`config.mk`:
```
export PLATFORM = ihp-sg13g2
export DESIGN_NAME = dphy_rx_word_aligner
export DESIGN_NICKNAME = d
export VERILOG_FILES = /design/src/rtl/dphy_rx_word_aligner.sv
export SDC_FILE = /design/constraint.sdc
export NUM_CORES = 1
export LEC_CHECK = 0
export BUFFER_PORTS_ARGS = -buffer_cell sg13g2_buf_2
export CAP_MARGIN = 20
export CORE_MARGIN = 20
export CORE_UTILIZATION = 48
export CTS_CLUSTER_DIAMETER = 50
export CTS_CLUSTER_SIZE = 4
export DETAILED_ROUTE_END_ITERATION = 8
export GPL_ROUTABILITY_DRIVEN = 0
export GPL_TIMING_DRIVEN = 0
export PLACE_DENSITY = 0.72
export SKIP_CTS_REPAIR_TIMING = 1
export SYNTH_ARGS = -nofsm -noshare
export SYNTH_HDL_FRONTEND = slang
export SYNTH_SLANG_ARGS = --single-unit
```
`constraint.sdc`:
```
create_clock -name clk_word_i -period 1.2 [get_ports clk_word_i]
set_input_delay 0.3 -clock clk_word_i [delete_from_list [all_inputs] [get_ports clk_word_i]]
set_output_delay 0.3 -clock clk_word_i [all_outputs]
set_load 0.02 [all_outputs]
```
`src/rtl/dphy_rx_word_aligner.sv`:
```
// D-PHY HS receive word aligner: hunts the sync byte across two deserialized words,
// locks the bit offset and emits byte-aligned payload with SoT/EoT/error strobes.
module dphy_rx_word_aligner #(
   parameter logic [7:0]  g_sync_byte    = 8'hB8,
   parameter int unsigned g_hunt_timeout = 16
) (
   input  logic       clk_word_i,
   input  logic       rst_n_a_i,
   input  logic       en_i,
   input  logic [7:0] raw_i,
   output logic [7:0] q_o,
   output logic       valid_o,
   output logic       sot_o,
   output logic       sot_err_o,
   output logic       eot_o,
   output logic       locked_o,
   output logic [2:0] shift_o
);

   typedef enum logic [1:0] {S_IDLE, S_HUNT, S_LOCKED, S_FAIL} state_t;

   localparam logic [7:0] HUNT_LAST = 8'(g_hunt_timeout - 1);

   state_t      state, state_nxt;
   logic [7:0]  cnt, cnt_nxt;
   logic [7:0]  word_p0, word_p1;
   logic [15:0] win;
   logic        hit;
   logic [2:0]  hit_s;
   logic [7:0]  q_nxt;
   logic        valid_nxt, sot_nxt, sot_err_nxt, eot_nxt;
   logic [2:0]  shift_nxt;

   // {hit, offset}; scanning downward lets the lowest matching offset win
   function automatic logic [3:0] find_sync(input logic [15:0] w);
      logic [3:0] res;
      res = 4'b0;
      for (int s = 7; s >= 0; s--) begin
         if (w[s +: 8] == g_sync_byte) res = {1'b1, 3'(s)};
      end
      return res;
   endfunction

   // stage p0/p1: two-word input pipe, flushed while the lane is not in HS mode
   always_ff @(posedge clk_word_i or negedge rst_n_a_i) begin
      if (!rst_n_a_i) begin
         word_p0 <= '0;
         word_p1 <= '0;
      end else if (!en_i) begin
         word_p0 <= '0;
         word_p1 <= '0;
      end else begin
         word_p1 <= word_p0;
         word_p0 <= raw_i;
      end
   end

   assign win          = {word_p0, word_p1};
   assign {hit, hit_s} = find_sync(win);
   assign locked_o     = (state == S_LOCKED);

   always_ff @(posedge clk_word_i or negedge rst_n_a_i) begin
      if (!rst_n_a_i) begin
         state     <= S_IDLE;
         cnt       <= '0;
         q_o       <= '0;
         valid_o   <= 1'b0;
         sot_o     <= 1'b0;
         sot_err_o <= 1'b0;
         eot_o     <= 1'b0;
         shift_o   <= '0;
      end else begin
         state     <= state_nxt;
         cnt       <= cnt_nxt;
         q_o       <= q_nxt;
         valid_o   <= valid_nxt;
         sot_o     <= sot_nxt;
         sot_err_o <= sot_err_nxt;
         eot_o     <= eot_nxt;
         shift_o   <= shift_nxt;
      end
   end

   always_comb begin
      state_nxt = state;
      cnt_nxt   = cnt;
      if (!en_i) begin
         state_nxt = S_IDLE;
      end else begin
         case (state)
            S_IDLE: begin
               state_nxt = S_HUNT;
               cnt_nxt   = '0;
            end
            S_HUNT: begin
               if (hit)                    state_nxt = S_LOCKED;
               else if (cnt == HUNT_LAST)  state_nxt = S_FAIL;
               else                        cnt_nxt   = cnt + 8'd1;
            end
            default: state_nxt = state;
         endcase
      end
   end

   // stage p2: registered payload and strobes
   always_comb begin
      q_nxt       = q_o;
      valid_nxt   = 1'b0;
      sot_nxt     = 1'b0;
      sot_err_nxt = 1'b0;
      eot_nxt     = 1'b0;
      shift_nxt   = shift_o;
      if (!en_i) begin
         eot_nxt = (state == S_LOCKED);
      end else begin
         case (state)
            S_HUNT: begin
               if (hit) begin
                  sot_nxt   = 1'b1;
                  shift_nxt = hit_s;
               end else if (cnt == HUNT_LAST) begin
                  sot_err_nxt = 1'b1;
               end
            end
            S_LOCKED: begin
               q_nxt     = win[shift_o +: 8];
               valid_nxt = 1'b1;
            end
            default: ;
         endcase
      end
   end

endmodule

```
==> key figures, run 1 <==
Final layout
  • NumNets Final: 308
  • Layout fillers: 427
  • Utilization after layout: 60.2%
  • ANT cells: 0
  • Area grow syn2layout: 18.2%
  • Ratio of cells with drive above 1 in the final layout: 23.8%
  • Final cell count without fillers: 302
  • Post-Layout Inst Area: 4770 µm²

STA
  • Hold Slack: roughly 0.22 ns
  • Max-fanout violation count: 0
  • Worst-Margin Slew: roughly 0.24 ns
  • Slew Viols, Final: 0
  • Tcrit/Tclk final: 96.8%
  • Peak Freq: 861 MHz
  • Final setup margin: 0.0379 ns
  • RSZ-0062 raised after global routing: yes
  • Setup_tns: 0 ns
  • Clock Skews: 0.00339 ns
  • Final setup vio count: 0
  • Worst slew margin: approximately 90%
  • Crit path time final: 1.16 ns
  • Final Hold Viols: 0

Clock tree
  • H-tree Lvls: 3
  • Clock Latency Late Sink: roughly 0.23 ns
  • Clock tree from TritonCTS: done
  • Cts bufs inserted: 9
  • Worst-path clk slew: 0.04 ns
  • Sink Count: 41
  • Clk buf depth: 2
  • Clk root buf: buf_4

Setup path
  • R2R Setup Slk: 0.04 ns
  • Crit path cell chain: nor2b_2 > nand3b_1 > a21oi_2 > or4_1 > buf_8 > nor3_2 > a21o_1
  • Critical path launch point: word_p0[1]$_DFF_PN0_
  • Crit Path Category: reg -> reg
  • Worst path arrival time: 1.28 ns
  • WP depth: 7
  • Crit path capture type: flip-flop
  • Slowest stage delay, CP: 0.24 ns
  • Worst endpoint required time: 1.32 ns
  • Setup crit end: cnt[2]$_DFFE_PN0P_
  • Worst R2R End: cnt[2]$_DFFE_PN0P_
  • Critical Path Fanout Max: 7
  • Slowest cell on the critical path: or4_1
  • FF-to-FF Start: word_p0[1]$_DFF_PN0_
  • Top delay family on crit path: simple AND/OR/NAND/NOR gates
  • CP Launch Type: flip-flop
  • Reg2Reg Depth: 7
  • Buf+Inv Stages, Crit Path: 1

Global route
  • Tot GR Track Use: 5.72%
  • GRT overflow: 0
  • Pin count of the biggest net entering global routing: 9
  • Global-route wire length before repair: around 11 mm
  • Vias in the first global route: 1852
  • Initial antenna violation count: 0

Drt
  • Initial DRC count: 59
  • First drt pass iteration count: 4
  • Post-route ant nets: 0
  • DRT Wirelength: 7.23 mm
  • WL per Instance: approximately 24 µm
  • Via density: ~6.0
  • DR vias: 1822
  • Drt drc: 0

Yosys
  • Sequential area share after synthesis: 49.8%
  • Complex-gate fraction of the synthesized area: 11.2%
  • Post-synthesis instance total: 234
  • Yosys warns: 1
  • Syn_area_per_cell: ~17 µm²
  • Multiplexer share of the synthesized area: around an eighth
  • FF+latch count, synth: between 40 and 50
  • Primary FF master, synth: dfrbpq_1
  • Mapped Nets: 245
  • Largest family of logic cells by synthesized area: simple AND/OR/NAND/NOR gates
  • Area of the mapped netlist: 4040 µm²
  • Simple-Gate Fraction of Synth Area: 23.3%
  • Xor-xnor portion of the synthesized cell area: 0%
  • Distinct cells, synth: 28

Die
  • Tapcells: 0
  • Initial core utilization: between 50% and 60%
  • I/O pins: 27
  • Die height: 132 µm
  • Core area: ~7900 µm²
  • Die width: 132 µm
  • Num rows: 23
  • DIE AREA: 17300 µm²

Run status
  • Status: finished, final reports clean

Pwr
  • Leakage: ~220 nW
  • P per Cell Area: 575 nW/µm²
  • Power Total: 2.74 mW
  • Max IR drop VDD: 0.00730 V

Placement
  • Placed cell area: 4400 µm²
  • IO Port Bufs: 26
  • Setup WS pre-CTS: -0.199 ns
  • Hpwl dp: 5.30 mm
  • Dpl cells: 277

Run
  • Max Cap Viol: 0

Min path
  • Hold Path Class: in -> reg
## cells by family (layout without fill, tap and decap cells)
family	Yosys count	count (layout)
flip-flops	41	41
multiplexers	26	26
AND/OR/NAND/NOR	101	101
buffers and inverters	19	87
AO/OA/AOI/OAI	47	47
## synthesized netlist by cell type (5+ instances only)
library cell | count | area share, %
a21oi_1 | 12 | 2.7
a22oi_1 | 7 | 1.9
and2_1 | 24 | 5.4
buf_1 | 8 | 1.4
dfrbpq_1 | 41 | 50
inv_1 | 9 | 1.2
mux2_1 | 24 | 11
nand2_1 | 20 | 3.6
nor2_1 | 5 | 0.90
nor2b_1 | 19 | 4.3
nor3_1 | 7 | 1.6
nor4_1 | 5 | 1.3
o21ai_1 | 25 | 5.6
## how the worst min path moves through the flow
stage | cells past startpoint | slack [ns] | from | end
3_5_place_dp | 1 | 0.25 | word_p0[7]$_DFF_PN0_ | word_p1[7]$_DFF_PN0_
2_1_floorplan | 1 | 0.25 | word_p0[7]$_DFF_PN0_ | word_p1[7]$_DFF_PN0_
5_1_grt | 2 | 0.19 | raw_i[7] | word_p0[7]$_DFF_PN0_
3_3_place_gp | 1 | 0.25 | word_p0[7]$_DFF_PN0_ | word_p1[7]$_DFF_PN0_
6_report | 2 | 0.22 | raw_i[7] | word_p0[7]$_DFF_PN0_
4_1_cts | 2 | 0.21 | raw_i[1] | word_p0[1]$_DFF_PN0_
## registers in the layout, summed over array words and instances, names as in the netlist
register	flops
cnt	8
eot_o	1
q_o	8
shift_o	3
sot_err_o	1
sot_o	1
state	2
valid_o	1
word_p0	8
word_p1	8
## routing by layer
metal	wire, µm	track usage, %	vias to the layer above
Metal5	0	0	-
Metal4	139	0	0
Metal2	3680	12.9	810
Metal1	-	-	982
Metal3	3410	10.3	30
## layout make-up
class                           count  area (µm²)  share of cell area [%]
Inverter                            9        54.4                    1.14
Multi-Input combinational cell    174        1970                    41.3
Clock buffer                        9         131                    2.74
Timing Repair Buffer               54         475                    9.97
Sequential cell                    41        2020                    42.4
Buffer                              8        76.2                    1.60
Clock inverter                      7        38.1                   0.799
## report_power, final
part	switching [mW]	internal [mW]
Sequential	0.0401	1.91
Clock	0.316	0.293
Combinational	0.0960	0.0937
## layout by cell type, fill, tap and decap left out, types with 5 or more instances in the layout
cell type	instances
a22oi_1	7
mux2_1	24
nor2b_2	7
nor2b_1	14
buf_2	30
and2_1	23
nand2_1	20
inv_1	13
dfrbpq_2	9
a21oi_1	10
dfrbpq_1	32
nor2_1	5
nor3_1	5
buf_1	28
buf_4	11
o21ai_1	25
## worst reg2reg max path: cells and delay by family (launching register included)
family,cells,stage delay (ns)
buffers and inverters,1,0.10
DFF,1,0.22
AOI/OAI and AO/OA,2,0.22
and+or+nand+nor,4,0.51
No activity file was read; power rests on OpenSTA's default activity.
==> run 2, diff against run 1 <==
Settings changed: ABC_AREA set to 1, PLACE_DENSITY 0.72 to 0.71, SETUP_SLACK_MARGIN set to 0.15.
==> key figures, run 2 <==
Yosys
  • Synth top cells by count: nand2_1, dfrbpq_1, inv_1 (was dfrbpq_1, o21ai_1, and2_1, mux2_1, nand2_1)
  • Primary FF master, synth: dfrbpq_1 (unchanged)
  • FF+latch count, synth: 41 (unchanged)
  • Yosys top cell by area: dfrbpq_1 (unchanged)
  • Sequential area share after synthesis: 46.8% (was 49.8%)
  • Syn_area_per_cell: 13.7 µm² (was 17.3 µm²)
  • Distinct cells, synth: 24 (was 28)
  • Main area contributors after synthesis: dfrbpq_1, nand2_1, nand2_2 (was dfrbpq_1, mux2_1, o21ai_1)
  • Mapped Nets: 324 (was 245)
  • Post-synthesis instance total: 313 (was 234)
  • Area of the mapped netlist: 4290 µm² (was 4040 µm²)
  • Count leader, synth: nand2_1 (was dfrbpq_1)
  • Synth top area share: 46.8% (was 49.8%)
  • Yosys warns: 1 (unchanged)

Pwr
  • Max IR drop VDD: 0.00527 V (was 0.00730 V)
  • P_sw: 0.550 mW (was 0.452 mW)
  • Internal: 2.36 mW (was 2.29 mW)
  • Leakage: 230 nW (was 221 nW)
  • Sw Share: 18.9% (was 16.5%)
  • Gate power share: 11.0% (was 6.9%)
  • Clk network pwr share: 21.4% (was 22.2%)
  • Share of power burned in registers: 67.6% (was 70.9%)
  • P per Cell Area: 548 nW/µm² (was 575 nW/µm²)

Drt
  • Metal3 wire length: 3.63 mm (was 3.41 mm)
  • Post-route ant nets: 0 (unchanged)
  • DR vias: 2263 (was 1822)
  • WL per Instance: 20.9 µm (was 23.9 µm)
  • DRT Metal2 WL: 4.20 mm (was 3.68 mm)
  • First drt pass iteration count: 4 (unchanged)
  • Drt drc: 0 (unchanged)
  • DRT Wirelength: 8.19 mm (was 7.23 mm)
  • Initial DRC count: 114 (was 59)
  • Metal4 WL post-DR: 351 µm (was 139 µm)
  • Via density: 5.77 (was 6.03)

Global route
  • Initial antenna violation count: 0 (unchanged)
  • Global-route wire length before repair: 12.3 mm (was 11.1 mm)
  • Tot GR Track Use: 6.05% (was 5.72%)
  • Metal2 Resource Use GR: 14.8% (was 12.9%)
  • Metal4 GRT Util: 0% (unchanged)
  • Vias in the first global route: 2114 (was 1852)
  • Pin count of the biggest net entering global routing: 9 (unchanged)
  • GRT overflow: 0 (unchanged)
  • Metal3 GRT Util: 9.98% (was 10.3%)
  • Top Usage Layer GRT: Metal2 (unchanged)

Setup path
  • Worst endpoint required time: 1.31 ns (was 1.32 ns)
  • Slowest cell on the critical path: dfrbpq_1 (was or4_1)
  • Worst R2R End: shift_o[2]$_DFFE_PN0P_ (was cnt[2]$_DFFE_PN0P_)
  • Crit Path Category: reg -> reg (unchanged)
  • Slowest stage delay, CP: 0.21 ns (was 0.24 ns)
  • FF-to-FF Start: word_p1[3]$_DFF_PN0_ (was word_p0[1]$_DFF_PN0_)
  • Worst path arrival time: 1.34 ns (was 1.28 ns)
  • Buf+Inv Stages, Crit Path: 2 (was 1)
  • Top delay family on crit path: simple AND/OR/NAND/NOR gates (unchanged)
  • R2R Setup Slk: -0.04 ns (was 0.04 ns)
  • Reg2Reg Depth: 10 (was 7)
  • Critical Path Fanout Max: 8 (was 7)
  • Crit path cell chain: inv_2 > nand3_1 > nor3_2 > nor2_1 > nand3_1 > nand2_2 > buf_4 > nor2_2 > nor2_1 > a21oi_1 (was nor2b_2 > nand3b_1 > a21oi_2 > or4_1 > buf_8 > nor3_2 > a21o_1)
  • CP Launch Type: flip-flop (unchanged)
  • Crit path capture type: flip-flop (unchanged)

Final layout
  • Area grow syn2layout: 24.0% (was 18.2%)
  • Layout fillers: 472 (was 427)
  • Ratio of cells with drive above 1 in the final layout: 32.9% (was 23.8%)
  • Most common cell after layout, fill and taps aside: nand2_1 (was dfrbpq_1)
  • Post-Layout Inst Area: 5320 µm² (was 4770 µm²)
  • ANT cells: 0 (unchanged)
  • Utilization after layout: 62.3% (was 60.2%)
  • NumNets Final: 398 (was 308)
  • Most frequent cells in the layout: nand2_1, inv_1, nand2_2 (was dfrbpq_1, buf_2, buf_1)

STA
  • Final setup margin: -0.0366 ns (was 0.0379 ns)
  • Slew Viols, Final: 0 (unchanged)
  • Max-fanout violation count: 0 (unchanged)
  • Worst slew margin: 91.0% (was 90.4%)
  • Crit path time final: 1.24 ns (was 1.16 ns)
  • Worst-Margin Slew: 0.227 ns (was 0.240 ns)
  • Final setup vio count: 5 (was 0)
  • Hold Slack: 0.215 ns (was 0.216 ns)
  • Clock Skews: 0.00665 ns (was 0.00339 ns)
  • Peak Freq: 809 MHz (was 861 MHz)
  • RSZ-0062 raised after global routing: yes (unchanged)
  • Final Hold Viols: 0 (unchanged)
  • Tcrit/Tclk final: 103% (was 96.8%)

Clock tree
  • Sink Count: 41 (unchanged)
  • Clock tree from TritonCTS: done (unchanged)
  • H-tree Lvls: 3 (unchanged)
  • Clk root buf: buf_4 (unchanged)
  • Worst-path clk slew: 0.05 ns (was 0.04 ns)
  • Clk buf depth: 2 (unchanged)
  • Clock Latency Late Sink: 0.23 ns (about the same)
  • Cts bufs inserted: 9 (unchanged)

Placement
  • IO Port Bufs: 25 (was 26)
  • Hpwl dp: 5.76 mm (was 5.30 mm)
  • Placed cell area: 4670 µm² (was 4400 µm²)

Die
  • Core area: 8530 µm² (was 7930 µm²)
  • Die width: 135 µm (was 132 µm)
  • Num rows: 24 (was 23)
  • Die height: 135 µm (was 132 µm)
  • Initial core utilization: 50.3% (was 50.9%)
  • I/O pins: 27 (unchanged)
  • Tapcells: 0 (unchanged)
  • DIE AREA: 18100 µm² (was 17300 µm²)

Run status
  • Failing checks: setup timing
  • Status: finished with violations (was finished, final reports clean)

Min path
  • Hold wc startpoint: raw_i[5] (was raw_i[7])
  • Hold Path End: word_p0[5]$_DFF_PN0_ (was word_p0[7]$_DFF_PN0_)
  • Hold Path Class: in -> reg (unchanged)
  • WHS Path Cells: 3 (was 2)

Run
  • Max Cap Viol: 0 (unchanged)
==> run 2: cell types whose count changed in the layout (fill, tap and decap cells not counted), sizes merged, moves of 7 or more <==
cell | previous run | this run
inv | 16 | 58
a22oi | 7 | 0
nor2 | 6 | 31
mux2 | 24 | 2
and2 | 24 | 0
buf | 71 | 84
nand3 | 4 | 20
nor2b | 21 | 2
nand2 | 20 | 85
==> run 2: how the worst max path moves through the flow <==
stage / slack [ns] / from / cells past startpoint / endpoint
3_5_place_dp: -0.19 / rst_n_a_i / 5 / word_p0[5]$_DFF_PN0_
3_3_place_gp: -0.12 / word_p0[5]$_DFF_PN0_ / 12 / cnt[7]$_DFFE_PN0P_
4_1_cts: -0.15 / word_p0[5]$_DFF_PN0_ / 12 / shift_o[2]$_DFFE_PN0P_
6_report: -0.04 / word_p1[3]$_DFF_PN0_ / 10 / shift_o[2]$_DFFE_PN0P_
5_1_grt: -0.09 / word_p1[3]$_DFF_PN0_ / 10 / shift_o[2]$_DFFE_PN0P_
2_1_floorplan: 0.11 / word_p1[7]$_DFF_PN0_ / 12 / cnt[7]$_DFFE_PN0P_
==> run 2: worst register-to-register path: cells and delay by family (launching register included) <==
kind            cells  stage delay, ns
buf+inv             2            0.16
simple gates        7            0.68
compound gates      1            0.06
flops               1            0.21
==> run 2: power groups by stage <==
stage | registers, mW | logic (mW) | clock network [mW]
global route | 1.97 | 0.355 | 0.697
CTS | 1.96 | 0.261 | 0.649
detailed placement | 1.98 | 0.259 | 0
global placement | 1.98 | 0.245 | 0
floorplan | 2.00 | 0.143 | 0
finish | 1.97 | 0.322 | 0.623
==> run 2: cells by family (layout without fill, tap and decap cells) <==
| family | Yosys count | after routing | share of synthesized area, % |
|---|---|---|---|
| multiplexers | 2 | 2 | 0.846 |
| buffers and inverters | 63 | 142 | 9.64 |
| AO/OA/AOI/OAI | 40 | 40 | 8.71 |
| AND/OR/NAND/NOR | 166 | 166 | 33.7 |
| flip-flops | 41 | 41 | 46.8 |
| XOR/XNOR | 1 | 1 | 0.338 |
==> run 2: area by class of cell <==
type	instances	area, µm²	area share (%)
inverter	51	323	6.07
sequential	41	2030	38.2
multi-input combinational	209	1930	36.3
timing repair buffer	63	631	11.9
clock inverter	7	38.1	0.716
clock buffer	9	131	2.46
buffer	12	232	4.37
==> run 2: metrics by stage <==
step | std cells | setup slack [ns] | TNS (ns) | power (mW)
after floorplan | 313 | 0.106 | 0 | 2.14
after global placement | 338 | -0.123 | -1.09 | 2.23
after detailed placement | 356 | -0.190 | -3.32 | 2.24
after CTS | 372 | -0.148 | -2.11 | 2.87
after global routing | 392 | -0.0945 | -0.854 | 3.02
final | 392 | -0.0366 | -0.107 | 2.91
==> run 2: routing by layer <==
| metal | up-vias | part of all wire, % |
|---|---|---|
| Metal1 | 1185 | - |
| Metal4 | 0 | 4.3 |
| Metal2 | 1004 | 51 |
| Metal5 | - | 0 |
| Metal3 | 74 | 44 |
==> run 3, diff against run 2 <==
Settings changed: CORE_UTILIZATION 48 to 40, CTS_BUF_LIST set to sg13g2_buf_8 sg13g2_buf_16, PLACE_DENSITY 0.71 to unset.
==> key figures, run 3 (synthesized netlist as in run 2, its figures left out) <==
Final layout
  • ANT cells: 0 (unchanged)
  • Layout fillers: 592 (was 472)
  • Most common cell after layout, fill and taps aside: nand2_1 (unchanged)
  • Final cell count without fillers: 391 (was 392)
  • Ratio of cells with drive above 1 in the final layout: 30.2% (was 32.9%)
  • Area grow syn2layout: 25.1% (was 24.0%)
  • Most frequent cells in the layout: nand2_1, inv_1, buf_1 (was nand2_1, inv_1, nand2_2)
  • NumNets Final: 397 (was 398)

STA
  • Max-fanout violation count: 0 (unchanged)
  • Peak Freq: 849 MHz (was 809 MHz)
  • Setup_tns: 0 ns (was -0.107 ns)
  • Tcrit/Tclk final: 98.2% (was 103%)
  • Worst-Margin Slew: 0.239 ns (was 0.227 ns)
  • Worst slew margin: 90.5% (was 91.0%)
  • Crit path time final: 1.18 ns (was 1.24 ns)
  • Final setup vio count: 0 (was 5)
  • RSZ-0062 raised after global routing: yes (unchanged)
  • Clock Skews: 0.00538 ns (was 0.00665 ns)
  • Slew Viols, Final: 0 (unchanged)
  • Final Hold Viols: 0 (unchanged)

Drt
  • Metal4 WL post-DR: 375 µm (was 351 µm)
  • Post-route ant nets: 0 (unchanged)
  • DR vias: 2158 (was 2263)
  • DRT Wirelength: 7.95 mm (was 8.19 mm)
  • Metal3 wire length: 3.69 mm (was 3.63 mm)
  • Via density: 5.52 (was 5.77)
  • DRT Metal2 WL: 3.89 mm (was 4.20 mm)
  • First drt pass iteration count: 4 (unchanged)
  • Drt drc: 0 (unchanged)
  • WL per Instance: 20.3 µm (was 20.9 µm)
  • Initial DRC count: 112 (was 114)

Clock tree
  • Sink Count: 41 (unchanged)
  • Clk buf depth: 2 (unchanged)
  • Clock Latency Late Sink: 0.17 ns (was 0.23 ns)
  • H-tree Lvls: 3 (unchanged)
  • Clock tree from TritonCTS: done (unchanged)
  • Cts bufs inserted: 9 (unchanged)
  • Worst-path clk slew: 0.03 ns (was 0.05 ns)
  • Clk root buf: buf_8 (was buf_4)

Placement
  • IO Port Bufs: 25 (unchanged)
  • Hpwl dp: 5.76 mm (about the same)
  • Dpl cells: 356 (unchanged)

Setup path
  • Worst R2R End: shift_o[2]$_DFFE_PN0P_ (unchanged)
  • FF-to-FF Start: word_p1[3]$_DFF_PN0_ (unchanged)
  • Slowest stage delay, CP: 0.20 ns (was 0.21 ns)
  • Top delay family on crit path: simple AND/OR/NAND/NOR gates (unchanged)
  • Crit path capture type: flip-flop (unchanged)
  • Worst endpoint required time: 1.25 ns (was 1.31 ns)
  • Slowest cell on the critical path: dfrbpq_1 (unchanged)
  • CP Launch Type: flip-flop (unchanged)
  • R2R Setup Slk: 0.02 ns (was -0.04 ns)
  • Critical Path Fanout Max: 8 (unchanged)
  • Crit path cell chain: inv_2 > nand3_1 > nor3_2 > nor2_1 > nand3_1 > nand2_2 > buf_4 > nor2_2 > nor2_1 > a21oi_1 (unchanged)
  • Buf+Inv Stages, Crit Path: 2 (unchanged)
  • Crit Path Category: reg -> reg (unchanged)
  • Reg2Reg Depth: 10 (unchanged)
  • Worst path arrival time: 1.23 ns (was 1.34 ns)

Global route
  • GRT overflow: 0 (unchanged)
  • Tot GR Track Use: 5.34% (was 6.05%)
  • Vias in the first global route: 2086 (was 2114)
  • Pin count of the biggest net entering global routing: 9 (unchanged)
  • Global-route wire length before repair: 12.2 mm (was 12.3 mm)
  • Initial antenna violation count: 0 (unchanged)

Die
  • Tapcells: 0 (unchanged)
  • Initial core utilization: 42.3% (was 50.3%)
  • Die height: 144 µm (was 135 µm)
  • Num rows: 26 (was 24)
  • Core area: 10100 µm² (was 8530 µm²)
  • Die width: 144 µm (was 135 µm)
  • DIE AREA: 20600 µm² (was 18100 µm²)
  • I/O pins: 27 (unchanged)

Run
  • Max Cap Viol: 0 (unchanged)

Min path
  • Hold Path Class: reg -> reg (was in -> reg)
  • Hold Path End: word_p1[7]$_DFF_PN0_ (was word_p0[5]$_DFF_PN0_)
  • WHS Path Cells: 2 (was 3)
  • Hold wc startpoint: word_p0[7]$_DFF_PN0_ (was raw_i[5])

Run status
  • Status: finished, final reports clean (was finished with violations)

Pwr
  • Max IR drop VDD: 0.00526 V (was 0.00527 V)
  • Leakage: 331 nW (was 230 nW)
  • P per Cell Area: 603 nW/µm² (was 548 nW/µm²)
-- run 3: worst reg2reg max path: cells and delay by family (launching register included) --
family | cells | stage delay (ns)
flip-flops | 1 | 0.20
AO/OA/AOI/OAI | 1 | 0.06
AND/OR/NAND/NOR | 7 | 0.64
buffers and inverters | 2 | 0.15
-- run 3: metrics by stage --
stage | cell area, µm² | power, mW | hold WS (ns) | worst slack (ns) | util (%)
after floorplan | 4320 | 2.14 | 0.241 | 0.106 | -
after global routing | 5370 | 3.35 | 0.261 | -0.0798 | 52.9
after global placement | 4540 | 2.23 | 0.244 | -0.104 | 44.8
after detailed placement | 4670 | 2.24 | 0.253 | -0.150 | 46.1
final | 5370 | 3.24 | 0.257 | 0.0222 | 52.9
after CTS | 4920 | 3.20 | 0.262 | -0.159 | 48.6
-- run 3: report_power, final --
part | switching (mW) | internal [mW] | total, mW
Sequential | 0.0405 | 1.93 | 1.97
Combinational | 0.174 | 0.145 | 0.319
Clock | 0.379 | 0.568 | 0.948
-- run 3: final cells by class --
| class | count | area (µm²) | area share (%) |
|---|---|---|---|
| sequential | 41 | 2030 | 37.8 |
| buffer | 12 | 232 | 4.33 |
| clock inverter | 7 | 38.1 | 0.710 |
| timing repair buffer | 62 | 622 | 11.6 |
| multi-input combinational | 209 | 1920 | 35.7 |
| clock buffer | 9 | 212 | 3.95 |
| inverter | 51 | 319 | 5.95 |
-- run 3: how the worst max path moves through the flow --
stage,startpoint,to,slack (ns),cells past startpoint
6_report,word_p1[3]$_DFF_PN0_,shift_o[2]$_DFFE_PN0P_,0.02,10
5_1_grt,word_p1[3]$_DFF_PN0_,shift_o[1]$_DFFE_PN0P_,-0.08,10
4_1_cts,word_p0[5]$_DFF_PN0_,cnt[5]$_DFFE_PN0P_,-0.16,11
3_5_place_dp,word_p0[5]$_DFF_PN0_,shift_o[0]$_DFFE_PN0P_,-0.15,12
3_3_place_gp,word_p0[5]$_DFF_PN0_,cnt[7]$_DFFE_PN0P_,-0.10,12
2_1_floorplan,word_p1[7]$_DFF_PN0_,cnt[7]$_DFFE_PN0P_,0.11,12
-- run 3: per-layer routing --
layer	track usage, %	part of all wire (%)
Metal5	0	0
Metal4	0.115	4.7
Metal3	9.11	46
Metal2	12.5	49
